### src/rtl/mul_div_unit.sv
// Iterative 16x16 unsigned multiply / restoring divide with register-file write-back.
// Define MULDIV_DIV_EN to build the divider; without it, Op=1x finishes at once with no write.
module mul_div_unit (
  input  logic        clk,
  input  logic        rst,
  input  logic        Start,
  input  logic [1:0]  Op,
  input  logic [15:0] Operand_A,
  input  logic [15:0] Operand_B,
  input  logic [3:0]  Dest_Reg,
  output logic        Busy,
  output logic        Done,
  output logic [15:0] Result,
  output logic [3:0]  Write_Reg,
  output logic        RegWrite,
  output logic        Div_By_Zero
);

  typedef enum logic [1:0] {IDLE, RUN, DONE} state_t;

  state_t      state, state_nxt;
  logic [15:0] a_q;
  logic [1:0]  op_q;
  logic [3:0]  dest_q;
  logic [3:0]  cnt;
  logic [31:0] acc;
  logic [31:0] acc_nxt;
  logic [16:0] mul_sum;
  logic [31:0] mul_nxt;
  logic        early_exit;
  logic [15:0] res_nxt;
  logic        wr_nxt;
  logic        dbz_nxt;

`ifdef MULDIV_DIV_EN
  logic [15:0] b_q;
  logic [16:0] div_sh;
  logic [15:0] div_diff;
  logic        div_ge;
  logic [31:0] div_nxt;
`endif

  // MUL: acc = {partial product, remaining multiplier bits}, shifted right each step.
  always_comb begin
    mul_sum = {1'b0, acc[31:16]} + (acc[0] ? {1'b0, a_q} : 17'd0);
    mul_nxt = {mul_sum, acc[15:1]};
  end

`ifdef MULDIV_DIV_EN
  // DIV: acc = {partial remainder, dividend/quotient bits}, shifted left each step.
  // The partial remainder stays below b_q, so a 16-bit difference is exact.
  always_comb begin
    div_sh   = {acc[31:16], acc[15]};
    div_ge   = div_sh >= {1'b0, b_q};
    div_diff = div_sh[15:0] - b_q;
    div_nxt  = div_ge ? {div_diff, acc[14:0], 1'b1}
                      : {div_sh[15:0], acc[14:0], 1'b0};
  end

  always_comb begin
    acc_nxt    = op_q[1] ? div_nxt : mul_nxt;
    early_exit = op_q[1] && (b_q == 16'd0);
    wr_nxt     = 1'b1;
    dbz_nxt    = early_exit;
    unique case (op_q)
      2'b00:   res_nxt = mul_nxt[15:0];
      2'b01:   res_nxt = mul_nxt[31:16];
      2'b10:   res_nxt = (b_q == 16'd0) ? 16'hFFFF : div_nxt[15:0];
      default: res_nxt = (b_q == 16'd0) ? a_q     : div_nxt[31:16];
    endcase
  end
`else
  always_comb begin
    acc_nxt    = mul_nxt;
    early_exit = op_q[1];
    wr_nxt     = !op_q[1];
    dbz_nxt    = 1'b0;
    unique case (op_q)
      2'b00:   res_nxt = mul_nxt[15:0];
      2'b01:   res_nxt = mul_nxt[31:16];
      default: res_nxt = 16'd0;
    endcase
  end
`endif

  always_ff @(posedge clk) begin
    if (rst) state <= IDLE;
    else     state <= state_nxt;
  end

  always_comb begin
    state_nxt = state;
    unique case (state)
      IDLE:    if (Start) state_nxt = RUN;
      RUN:     if (early_exit || cnt == 4'd15) state_nxt = DONE;
      DONE:    state_nxt = IDLE;
      default: state_nxt = IDLE;
    endcase
  end

  always_ff @(posedge clk) begin
    if (rst) begin
      a_q         <= '0;
      op_q        <= '0;
      dest_q      <= '0;
      cnt         <= '0;
      acc         <= '0;
      Busy        <= 1'b0;
      Done        <= 1'b0;
      RegWrite    <= 1'b0;
      Div_By_Zero <= 1'b0;
      Result      <= '0;
      Write_Reg   <= '0;
`ifdef MULDIV_DIV_EN
      b_q         <= '0;
`endif
    end else begin
      Busy        <= (state_nxt != IDLE);
      Done        <= (state_nxt == DONE);
      RegWrite    <= (state_nxt == DONE) && wr_nxt;
      Div_By_Zero <= (state_nxt == DONE) && dbz_nxt;
      unique case (state)
        IDLE: if (Start) begin
          a_q    <= Operand_A;
          op_q   <= Op;
          dest_q <= Dest_Reg;
          cnt    <= '0;
`ifdef MULDIV_DIV_EN
          b_q    <= Operand_B;
          acc    <= {16'd0, Op[1] ? Operand_A : Operand_B};
`else
          acc    <= {16'd0, Operand_B};
`endif
        end
        RUN: begin
          acc <= acc_nxt;
          cnt <= cnt + 4'd1;
          if (state_nxt == DONE) begin
            Result    <= res_nxt;
            Write_Reg <= dest_q;
          end
        end
        default: ;
      endcase
    end
  end

endmodule

### config.mk
export PLATFORM = ihp-sg13g2
export DESIGN_NAME = mul_div_unit
export DESIGN_NICKNAME = d
export VERILOG_FILES = /design/src/rtl/mul_div_unit.sv
export SDC_FILE = /design/constraint.sdc
export NUM_CORES = 1
export LEC_CHECK = 0
export BUFFER_PORTS_ARGS = -buffer_cell sg13g2_buf_2
export CAP_MARGIN = 10
export CORE_ASPECT_RATIO = 1.4
export CORE_MARGIN = 20
export CORE_UTILIZATION = 40
export CTS_BUF_LIST = sg13g2_buf_8 sg13g2_buf_16
export DETAILED_ROUTE_END_ITERATION = 12
export HOLD_SLACK_MARGIN = 0.05
export SYNTH_ARGS = -nofsm -noshare
export SYNTH_HDL_FRONTEND = slang
export SYNTH_SLANG_ARGS = --single-unit
### constraint.sdc
create_clock -name clk -period 2.3 [get_ports clk]
set_input_delay 0.46 -clock clk [delete_from_list [all_inputs] [get_ports clk]]
set_output_delay 0.46 -clock clk [all_outputs]
set_load 0.02 [all_outputs]
==> results of run 1 <==
## cell families (layout without fill, tap and decap cells)
| kind of cell | after synthesis | after routing | synth area share |
|---|---|---|---|
| AND/OR/NAND/NOR | 288 | 288 | 0.259 |
| AO/OA/AOI/OAI | 169 | 169 | 0.178 |
| buffers and inverters | 83 | 176 | 0.0874 |
| flip-flops | 82 | 82 | 0.432 |
| XOR/XNOR | 18 | 18 | 0.0281 |
| multiplexers | 7 | 7 | 0.0137 |
| other | 2 | 83 | 0.00156 |
## final timing paths
kind	slack, ns	end	start	cells after the start
worst max register to register	0.25	acc[27]$_SDFFE_PP0P_	acc[16]$_SDFFE_PP0P_	11
worst min-delay path	0.30	Write_Reg[1]$_SDFFE_PP0P_	dest_q[1]$_SDFFE_PP0P_	2
worst min register to register	0.30	Write_Reg[1]$_SDFFE_PP0P_	dest_q[1]$_SDFFE_PP0P_	2
worst max-delay path	0.25	acc[27]$_SDFFE_PP0P_	acc[16]$_SDFFE_PP0P_	11
## state kept, by name (all words and copies together) (netlist names)
name and flops:
op_q 2, RegWrite 1, state 2, Result 16
a_q 16, Busy 1, cnt 4, dest_q 4
acc 32, Write_Reg 4
## worst register-to-register path, delay by kind of cell, from the launching register on
| kind | cells | stage delay, ns |
|---|---|---|
| AOI/OAI and AO/OA | 7 | 1.07 |
| buffers and inverters | 1 | 0.14 |
| and+or+nand+nor | 3 | 0.49 |
| DFF | 1 | 0.22 |
## timing repair
item                       CTS  global route
hold endpoints to repair     0             0
setup buffers                0             1
hold buffers                 0             0
setup endpoints to repair    0             1
## Yosys cell counts
cell type / instances / share of area
xnor2_1: 13 / 0.020
dfrbpq_1: 82 / 0.43
tielo: 1 / 0.00078
nand2b_1: 6 / 0.0059
nor2_1: 68 / 0.053
nand2_2: 1 / 0.0012
buf_2: 3 / 0.0029
buf_1: 41 / 0.032
or3_1: 1 / 0.0014
or4_1: 3 / 0.0047
inv_2: 2 / 0.0016
and3_1: 2 / 0.0027
tiehi: 1 / 0.00078
and2_1: 14 / 0.014
a22oi_1: 25 / 0.029
xor2_1: 5 / 0.0078
nand2_1: 110 / 0.086
a21oi_1: 93 / 0.091
nor3_1: 9 / 0.0088
o21ai_1: 34 / 0.033
nor2b_1: 10 / 0.0098
nand3b_1: 7 / 0.0096
or2_2: 1 / 0.0012
mux2_1: 7 / 0.014
nand3_1: 29 / 0.028
a221oi_1: 10 / 0.016
nor3_2: 2 / 0.0035
or2_1: 6 / 0.0059
nor4_2: 1 / 0.0023
inv_1: 19 / 0.011
buf_8: 12 / 0.030
nand4_1: 18 / 0.021
a21o_1: 7 / 0.0096
buf_4: 6 / 0.0094
## power groups by stage
stage / logic, mW / registers (mW) / clock network [mW]
after floorplan: 0.204 / 2.03 / 0
after global placement: 0.250 / 2.05 / 0
after detailed placement: 0.253 / 2.05 / 0
after CTS: 0.254 / 2.03 / 1.57
after global routing: 0.290 / 2.04 / 1.63
final: 0.256 / 2.03 / 1.54
## area by class of cell
cell class | instances | area share
multi-input cells | 482 | 0.403
flip-flops and latches | 82 | 0.364
repair buffers | 124 | 0.0926
clock buffers | 17 | 0.0679
tie cells | 83 | 0.0546
inverters | 21 | 0.0107
clock inverters | 14 | 0.00690
## metal layers
metal   vias to the layer above  wire, µm
Metal1                     2535         -
Metal2                     2086     10600
Metal3                      122      7650
Metal4                        0       634
Metal5                        -         0
==> flow_metrics.tcl, run 1 <==
set metrics [dict create \
    outcome "finished with violations" \
    violations "fanout limit" \
    drc 0 \
    seq_area_frac_synth 0.432 \
    ys_ff_latch 82 \
    syn_to_final_growth_pct 18.7 \
    layout_commonest_cell "nand2_1" \
    start_util 0.407 \
    slew_viol_final 0 \
    drt-total-wl_um 18900 \
    power_frac_seq 0.531 \
    fmax_ghz 0.487 \
    max_stage_delay_ns 0.24 \
    final_area_mm2 0.0110 \
    final_layout_size_suffix_gt1_frac 0.107 \
    p_leak_nw 786 \
    stdcell_count 823 \
    clk_latency_ns 0.30 \
    hold_path_class "register to register" \
    crit_path_top_delay_cell "nand4_1" \
    dp_hpwl_um 15100 \
    path_delay_family "compound AO/OA/AOI/OAI gates" \
    via_per_inst 5.76 \
    postLayoutCoreUtil 0.483 \
    p_int_mw 3.15 \
    path_class "register to register" \
    tns_ns 0 \
    cp_cell_sequence "a22oi_1 > o21ai_1 > a22oi_1 > buf_1 > a21oi_1 > a221oi_1 > o21ai_1 > a21o_1 > nand4_1 > nor4_2 > nand3b_1" \
    grt_util_metal4 0.00111 \
    gp_congestion 0.513 \
    cts-buffers-inserted 17 \
    worstPathMaxFanout 5 \
    cts_tree "built" \
    relSlewSlack 0.816 \
    drv_fanout 1 \
    setup_slack_ns 0.246 \
    via_count 4743 \
    ys_types 34 \
    place_ws_ns 0.311 \
    p_sw_mw 0.683 \
    whs_ns 0.295 \
    wl_per_cell_um 22.9 \
    coreArea_mm2 0.0229 \
    grt-ovfl-total 0 \
    grt_use_metal2 0.193 \
    synth.cell_area_mm2 0.00930 \
    dieArea_mm2 0.0372 \
    portBuffers 63 \
    grt_max_degree 17 \
    antenna_found_initial 0 \
    dp_cells 791 \
    layout_common_cells "110 x nand2_1, 93 x a21oi_1, 82 x dfrbpq_1, 82 x tiehi, 68 x nor2_1" \
    syn_inst 649 \
    io_pins 65 \
    crit_arrival_ns 2.22 \
    p_sw_frac 0.178 \
    insertedDiodeCount 0 \
    ctsHtreeMaxLevel 4 \
    n_tap_cell 0 \
    cts-root-buf "buf_8" \
    clock_sinks 82 \
    firstDrtPassIters 4 \
    max-clock-path-buffers 2 \
    multi_input_area_mm2 0.00445 \
    worstPathRequired_ns 2.47 \
    period_minus_slack_ns 2.05 \
    clk_pin_slew_worst_paths_ns 0.03 \
    grt_use_total 0.0707 \
    grt_util_metal3 0.100 \
    finalPower_mw 3.83 \
    regArea_mm2 0.00402 \
    fillers 1383 \
    maxCapViolCount 0 \
    first_global_vias 4783 \
    pwr_density_cell_mw_per_mm2 347 \
    dpl_cell_area_mm2 0.0102 \
    drtAntennaViolNets 0 \
    pwr-share-comb 0.067 \
    grt_pass1_wl_um 30200 \
    ys_warn_count 1 \
    fin_nets 852 \
    crit_path_start_kind "register" \
    fin_crit_sh 0.893 \
    fp.dieW_um 169 \
    rsz0062_at_grt "no" \
    tightest_slew_ns 0.461 \
    clockPowerShare 0.402 \
    finalClockSkew_ns 0.00676 \
    placementRows 47 \
    setup-violations-final 0 \
    timing_hold_violations_final 0 \
    vdd_drop_max_mv 5.75 \
    cts_resized 0 \
    drt_iter0_drc 229 \
    worstSetupEndpointType "register" \
    critPathBufInv 1 \
    syn_avg_cell_area_um2 14.3 \
    gr-max-usage-layer "Metal2" \
    chipHeight_um 220 \
]
Power figures use the tool's default switching activity.
==> run 2, diff against run 1 <==
--- a/config.mk
+++ b/config.mk
@@ -13,6 +13,8 @@
 export CTS_BUF_LIST = sg13g2_buf_8 sg13g2_buf_16
 export DETAILED_ROUTE_END_ITERATION = 12
 export HOLD_SLACK_MARGIN = 0.05
+export MAX_ROUTING_LAYER = Metal4
+export SETUP_SLACK_MARGIN = 0.1
 export SYNTH_ARGS = -nofsm -noshare
 export SYNTH_HDL_FRONTEND = slang
 export SYNTH_SLANG_ARGS = --single-unit
==> run 2 against run 1 <==
Effect of this change:
- the run still ends with fanout limit unresolved
- die area did not move
- largest power group unchanged
- sequential power barely moved
- global-route usage up 2.7 points
- cell count increased by 0.36%
- clock skew about the same
- cell area grew 0.20%
- clock-buffer cell count stayed put
- sequential cell count did not move
==> flow_metrics.tcl, run 2 (synthesized netlist as in run 1, its figures left out) <==
set metrics [dict create \
    timing_hold_violations_final 0 \
    worstPathMaxFanout 5 \
    fin_crit_sh 0.872 \
    crit_path_start_kind "register" \
    dpl_cell_area_mm2 0.0102 \
    wl_per_cell_um 22.8 \
    insertedDiodeCount 0 \
    ctsHoldBuffers 0 \
    cts-buffers-inserted 17 \
    firstDrtPassIters 4 \
    antenna_found_initial 0 \
    via_count 4798 \
    n_tap_cell 0 \
    final_area_mm2 0.0111 \
    clk_pin_slew_worst_paths_ns 0.03 \
    coreArea_mm2 0.0229 \
    slew_viol_final 0 \
    final_layout_size_suffix_gt1_frac 0.107 \
    drt-metal2-wl_um 10400 \
    tightest_slew_ns 0.460 \
    portBuffers 63 \
    grt_max_degree 17 \
    first_global_vias 4808 \
    ctsHtreeMaxLevel 4 \
    grt-ovfl-total 0 \
    via_per_inst 5.81 \
    maxCapViolCount 0 \
    grt_util_metal4 0.00136 \
    placementRows 47 \
    p_leak_nw 785 \
    gr-max-usage-layer "Metal2" \
    drt_iter0_drc 261 \
    hold_path_class "register to register" \
    layout_common_cells "110 x nand2_1, 93 x a21oi_1, 82 x dfrbpq_1, 82 x tiehi, 68 x nor2_1" \
    period_minus_slack_ns 2.01 \
    dieArea_mm2 0.0372 \
    drtAntennaViolNets 0 \
    regMostFlops "acc" \
    worstPathRequired_ns 2.47 \
    drc 0 \
    tns_ns 0 \
    crit_arrival_ns 2.18 \
    max-clock-path-buffers 2 \
    path_class "register to register" \
    violations "fanout limit" \
    grt_pass1_wl_um 30200 \
    finalPower_mw 3.83 \
    cts-root-buf "buf_8" \
    finalClockSkew_ns 0.00715 \
    dp_hpwl_um 15100 \
    clk_latency_ns 0.30 \
    rsz0062_at_grt "no" \
    grt_use_total 0.0981 \
    layout_commonest_cell "nand2_1" \
    fmax_ghz 0.498 \
    largest_register_ffs 32 \
    chipHeight_um 220 \
    grt_util_metal3 0.0997 \
    cts_tree "built" \
    outcome "finished with violations" \
    fillers 1381 \
    relSlewSlack 0.817 \
    wl_metal3_um 7690 \
    setup-violations-final 0 \
    gp_congestion 0.636 \
    worstSetupEndpointType "register" \
    clock_sinks 82 \
    cts_resized 0 \
    fp.dieW_um 169 \
    vdd_drop_max_mv 5.78 \
    wl_metal4_um 771 \
    pwr_density_cell_mw_per_mm2 346 \
    drv_fanout 1 \
    io_pins 65 \
    syn_to_final_growth_pct 19.0 \
    start_util 0.407 \
    drt-total-wl_um 18800 \
    grt_use_metal2 0.193 \
    top_regs "acc: 32 flops, Result: 16 flops, a_q: 16 flops" \
    fin_nets 855 \
]
==> run 2: cell count changes in the layout (fill, tap and decap cells not counted) <==
cell,before,now
buf_1,60,63
==> run 2: report_power, final <==
part | total [mW] | internal (mW) | switching, mW
logic | 0.257 | 0.0899 | 0.166
clock network | 1.54 | 1.06 | 0.479
registers | 2.03 | 2.00 | 0.0367
==> run 2: final cells by class <==
type | count | area [µm²] | area share
multi-input cells | 482 | 4450 | 0.403
tie cells | 83 | 602 | 0.0545
clock buffers | 17 | 749 | 0.0678
repair buffers | 127 | 1040 | 0.0943
clock inverters | 14 | 76.2 | 0.00689
inverters | 21 | 118 | 0.0107
flip-flops and latches | 82 | 4020 | 0.363
==> run 2: worst paths after layout <==
path	to	from	slack, ns	cells past startpoint
worst max-delay path	acc[27]$_SDFFE_PP0P_	acc[16]$_SDFFE_PP0P_	0.29	11
worst min-delay path	Write_Reg[1]$_SDFFE_PP0P_	dest_q[1]$_SDFFE_PP0P_	0.30	2
worst max register to register	acc[27]$_SDFFE_PP0P_	acc[16]$_SDFFE_PP0P_	0.29	11
worst min register to register	Write_Reg[1]$_SDFFE_PP0P_	dest_q[1]$_SDFFE_PP0P_	0.30	2
==> run 2: layer usage <==
| metal | vias to the layer above | share of wire |
|---|---|---|
| Metal2 | 2114 | 0.55 |
| Metal1 | 2541 | - |
| Metal3 | 143 | 0.41 |
| Metal4 | 0 | 0.041 |
| Metal5 | - | 0 |
==> run 2: what timing repair did <==
item / 4_1_cts / 5_1_grt
setup endpoints to repair: 0 / 6
hold endpoints to repair: 0 / 0
setup buffers: 0 / 4
==> run 2: critical path: stages (launching register included) <==
cell	delay (ns)
dfrbpq_1	0.22
a22oi_1	0.13
o21ai_1	0.21
a22oi_1	0.18
buf_1	0.14
a21oi_1	0.12
a221oi_1	0.08
o21ai_1	0.21
a21o_1	0.12
nand4_1	0.23
nor4_2	0.14
nand3b_1	0.10
==> run 2: stage by stage <==
| stage | utilization | instances | hold slack, ns | setup WS [ns] |
|---|---|---|---|---|
| finish | 0.484 | 826 | 0.295 | 0.294 |
| global route | 0.484 | 826 | 0.305 | 0.103 |
| CTS | 0.482 | 822 | 0.299 | 0.244 |
| detailed placement | 0.446 | 791 | 0.289 | 0.311 |
| global placement | 0.446 | 791 | 0.284 | 0.412 |
| floorplan | - | 730 | 0.273 | 0.591 |
==> run 3, diff against run 2 <==
==> constraint.sdc (replaced) <==
create_clock -name clk -period 2.1 [get_ports clk]
set_input_delay 0.42 -clock clk [delete_from_list [all_inputs] [get_ports clk]]
set_output_delay 0.42 -clock clk [all_outputs]
set_load 0.02 [all_outputs]
==> run 3 against run 2 <==
Effect of this change:
- largest power group unchanged
- the run still ends with fanout limit unresolved
- global-route usage rose by 0.21 points
- die area unchanged
- combinational power grew 13%
- clock power rose by 9.7%
- clock skew grew 0.0015 ns
- utilization grew 1.1 points
- critical path type unchanged
- sequential power grew 9.9%
- wire length up 4.1%
- critical path depth increased by 5
- first-iteration DRC count down 1.9%
- setup slack got worse by 0.22 ns
==> flow_metrics.tcl, run 3 (synthesized netlist as in run 1, its figures left out) <==
set metrics [dict create \
    outcome "finished with violations" \
    violations "fanout limit" \
    coreArea_mm2 0.0229 \
    grt_max_degree 17 \
    finalClockSkew_ns 0.00866 \
    crit_arrival_ns 2.20 \
    multi_input_area_mm2 0.00449 \
    worstPathMaxFanout 5 \
    whs_ns 0.294 \
    rr_startpoint "acc[16]$_SDFFE_PP0P_" \
    hold_depth 3 \
    slew_viol_final 0 \
    portBuffers 63 \
    p_sw_frac 0.179 \
    maxCapViolCount 0 \
    worstPathRequired_ns 2.28 \
    grt-ovfl-total 0 \
    firstDrtPassIters 5 \
    p_int_mw 3.45 \
    drv_fanout 1 \
    grt_use_total 0.100 \
    layout_common_cells "110 x nand2_1, 89 x a21oi_1, 82 x tiehi" \
    cts-root-buf "buf_8" \
    cts_tree "built" \
    crit_path_start_kind "register" \
    clk_pin_slew_worst_paths_ns 0.03 \
    timing_hold_violations_final 0 \
    fillers 1398 \
    timing.critical_path.mode_cell "buf_1" \
    final_layout_size_suffix_gt1_frac 0.126 \
    reg2reg_depth 16 \
    drt_iter0_drc 256 \
    vdd_drop_max_mv 5.65 \
    via_count 5044 \
    fin_crit_sh 0.966 \
    setup_slack_ns 0.0711 \
    p_leak_nw 766 \
    max-clock-path-buffers 2 \
    wl_metal3_um 7760 \
    r2r_slack_ns 0.07 \
    max_stage_delay_ns 0.24 \
    drt-total-wl_um 19600 \
    cp_cell_sequence "a22oi_1 > o21ai_1 > a22oi_1 > buf_1 > buf_1 > buf_1 > buf_2 > a21oi_2 > a221oi_1 > o21ai_1 > buf_1 > a21o_1 > nand4_1 > buf_4 > nand4_1 > nand3_1" \
    clock_sinks 82 \
    holdPathEnd "a_q[11]$_SDFFE_PP0P_" \
    worstHoldStart "Operand_A[11]" \
    dp_hpwl_um 15200 \
    regArea_mm2 0.00402 \
    tns_ns 0 \
    clk_latency_ns 0.30 \
    wl_per_cell_um 23.0 \
    first_global_vias 4894 \
    layout_commonest_cell "nand2_1" \
    hold_path_class "input port to register" \
    place_ws_ns 0.0921 \
    wl_metal4_um 1010 \
    pwr_density_cell_mw_per_mm2 372 \
    crit_path_top_delay_cell "a22oi_1" \
    dpl_cell_area_mm2 0.0102 \
    postLayoutCoreUtil 0.495 \
    drtAntennaViolNets 0 \
    dp_cells 797 \
    chipHeight_um 220 \
    stdcell_count 851 \
    r2r_end "Result[11]$_SDFFE_PP0P_" \
    p_sw_mw 0.752 \
    pwr-share-comb 0.069 \
    setup-violations-final 0 \
    period_minus_slack_ns 2.03 \
    largest_register_ffs 32 \
    final_area_mm2 0.0113 \
    cts-buffers-inserted 17 \
    path_class "register to register" \
    worstSetupEndpointType "register" \
    fp.dieW_um 169 \
    regMostFlops "acc" \
    antenna_found_initial 0 \
    relSlewSlack 0.854 \
    finalPower_mw 4.20 \
    io_pins 65 \
    top_regs "acc: 32 flops, Result: 16 flops, a_q: 16 flops" \
    via_per_inst 5.93 \
    grt_pass1_wl_um 30800 \
    fin_nets 880 \
    syn_to_final_growth_pct 21.6 \
    clockPowerShare 0.401 \
    power_frac_seq 0.530 \
    placementRows 47 \
    tightest_slew_ns 0.366 \
    drt-metal2-wl_um 10800 \
    drc 0 \
    n_tap_cell 0 \
    ctsHoldBuffers 0 \
    dieArea_mm2 0.0372 \
    gp_congestion 0.635 \
    insertedDiodeCount 0 \
    ctsHtreeMaxLevel 4 \
    start_util 0.407 \
    fmax_ghz 0.493 \
    rsz0062_at_grt "yes" \
]
run 3: timing repair:
| action | 4_1_cts | 5_1_grt |
|---|---|---|
| setup endpoints to repair | 3 | 16 |
| gates resized for setup | 0 | 15 |
| endpoints found under the hold margin | 0 | 0 |
| pin swaps | 3 | 22 |
| setup buffers | 4 | 19 |
run 3: worst max path at each step:
| stage | startpoint | end | cells past startpoint | slack, ns |
|---|---|---|---|---|
| 2_1_floorplan | acc[16]$_SDFFE_PP0P_ | acc[27]$_SDFFE_PP0P_ | 12 | 0.39 |
| 3_3_place_gp | acc[16]$_SDFFE_PP0P_ | acc[25]$_SDFFE_PP0P_ | 11 | 0.15 |
| 3_5_place_dp | a_q[1]$_SDFFE_PP0P_ | acc[25]$_SDFFE_PP0P_ | 11 | 0.09 |
| 4_1_cts | a_q[1]$_SDFFE_PP0P_ | acc[23]$_SDFFE_PP0P_ | 11 | 0.12 |
| 5_1_grt | a_q[1]$_SDFFE_PP0P_ | Result[10]$_SDFFE_PP0P_ | 14 | -0.02 |
| 6_report | acc[16]$_SDFFE_PP0P_ | Result[11]$_SDFFE_PP0P_ | 16 | 0.07 |
run 3: cell type report:
type,instances,share of cell area
Sequential cell,82,0.356
Inverter,21,0.0104
Tie cell,83,0.0533
Clock inverter,14,0.00674
Clock buffer,17,0.0663
Multi-Input combinational cell,482,0.397
Timing Repair Buffer,152,0.110
run 3: layer usage:
metal / part of all wire / track usage
Metal2: 0.55 / 0.199
Metal3: 0.40 / 0.0997
Metal5: 0 / -
Metal4: 0.052 / 0.00160
run 3: critical path, delay by kind of cell, from the launching register on:
| kind | cells | cell delay [ns] |
|---|---|---|
| flops | 1 | 0.19 |
| buf+inv | 6 | 0.54 |
| simple gates | 3 | 0.23 |
| compound gates | 7 | 0.95 |
run 3: power by group through the flow:
| stage | sequential [mW] | combinational, mW | clock, mW |
|---|---|---|---|
| final | 2.23 | 0.291 | 1.69 |
| after global routing | 2.23 | 0.329 | 1.77 |
| after CTS | 2.23 | 0.284 | 1.72 |
| after detailed placement | 2.25 | 0.282 | 0 |
| after global placement | 2.24 | 0.276 | 0 |
| after floorplan | 2.23 | 0.223 | 0 |
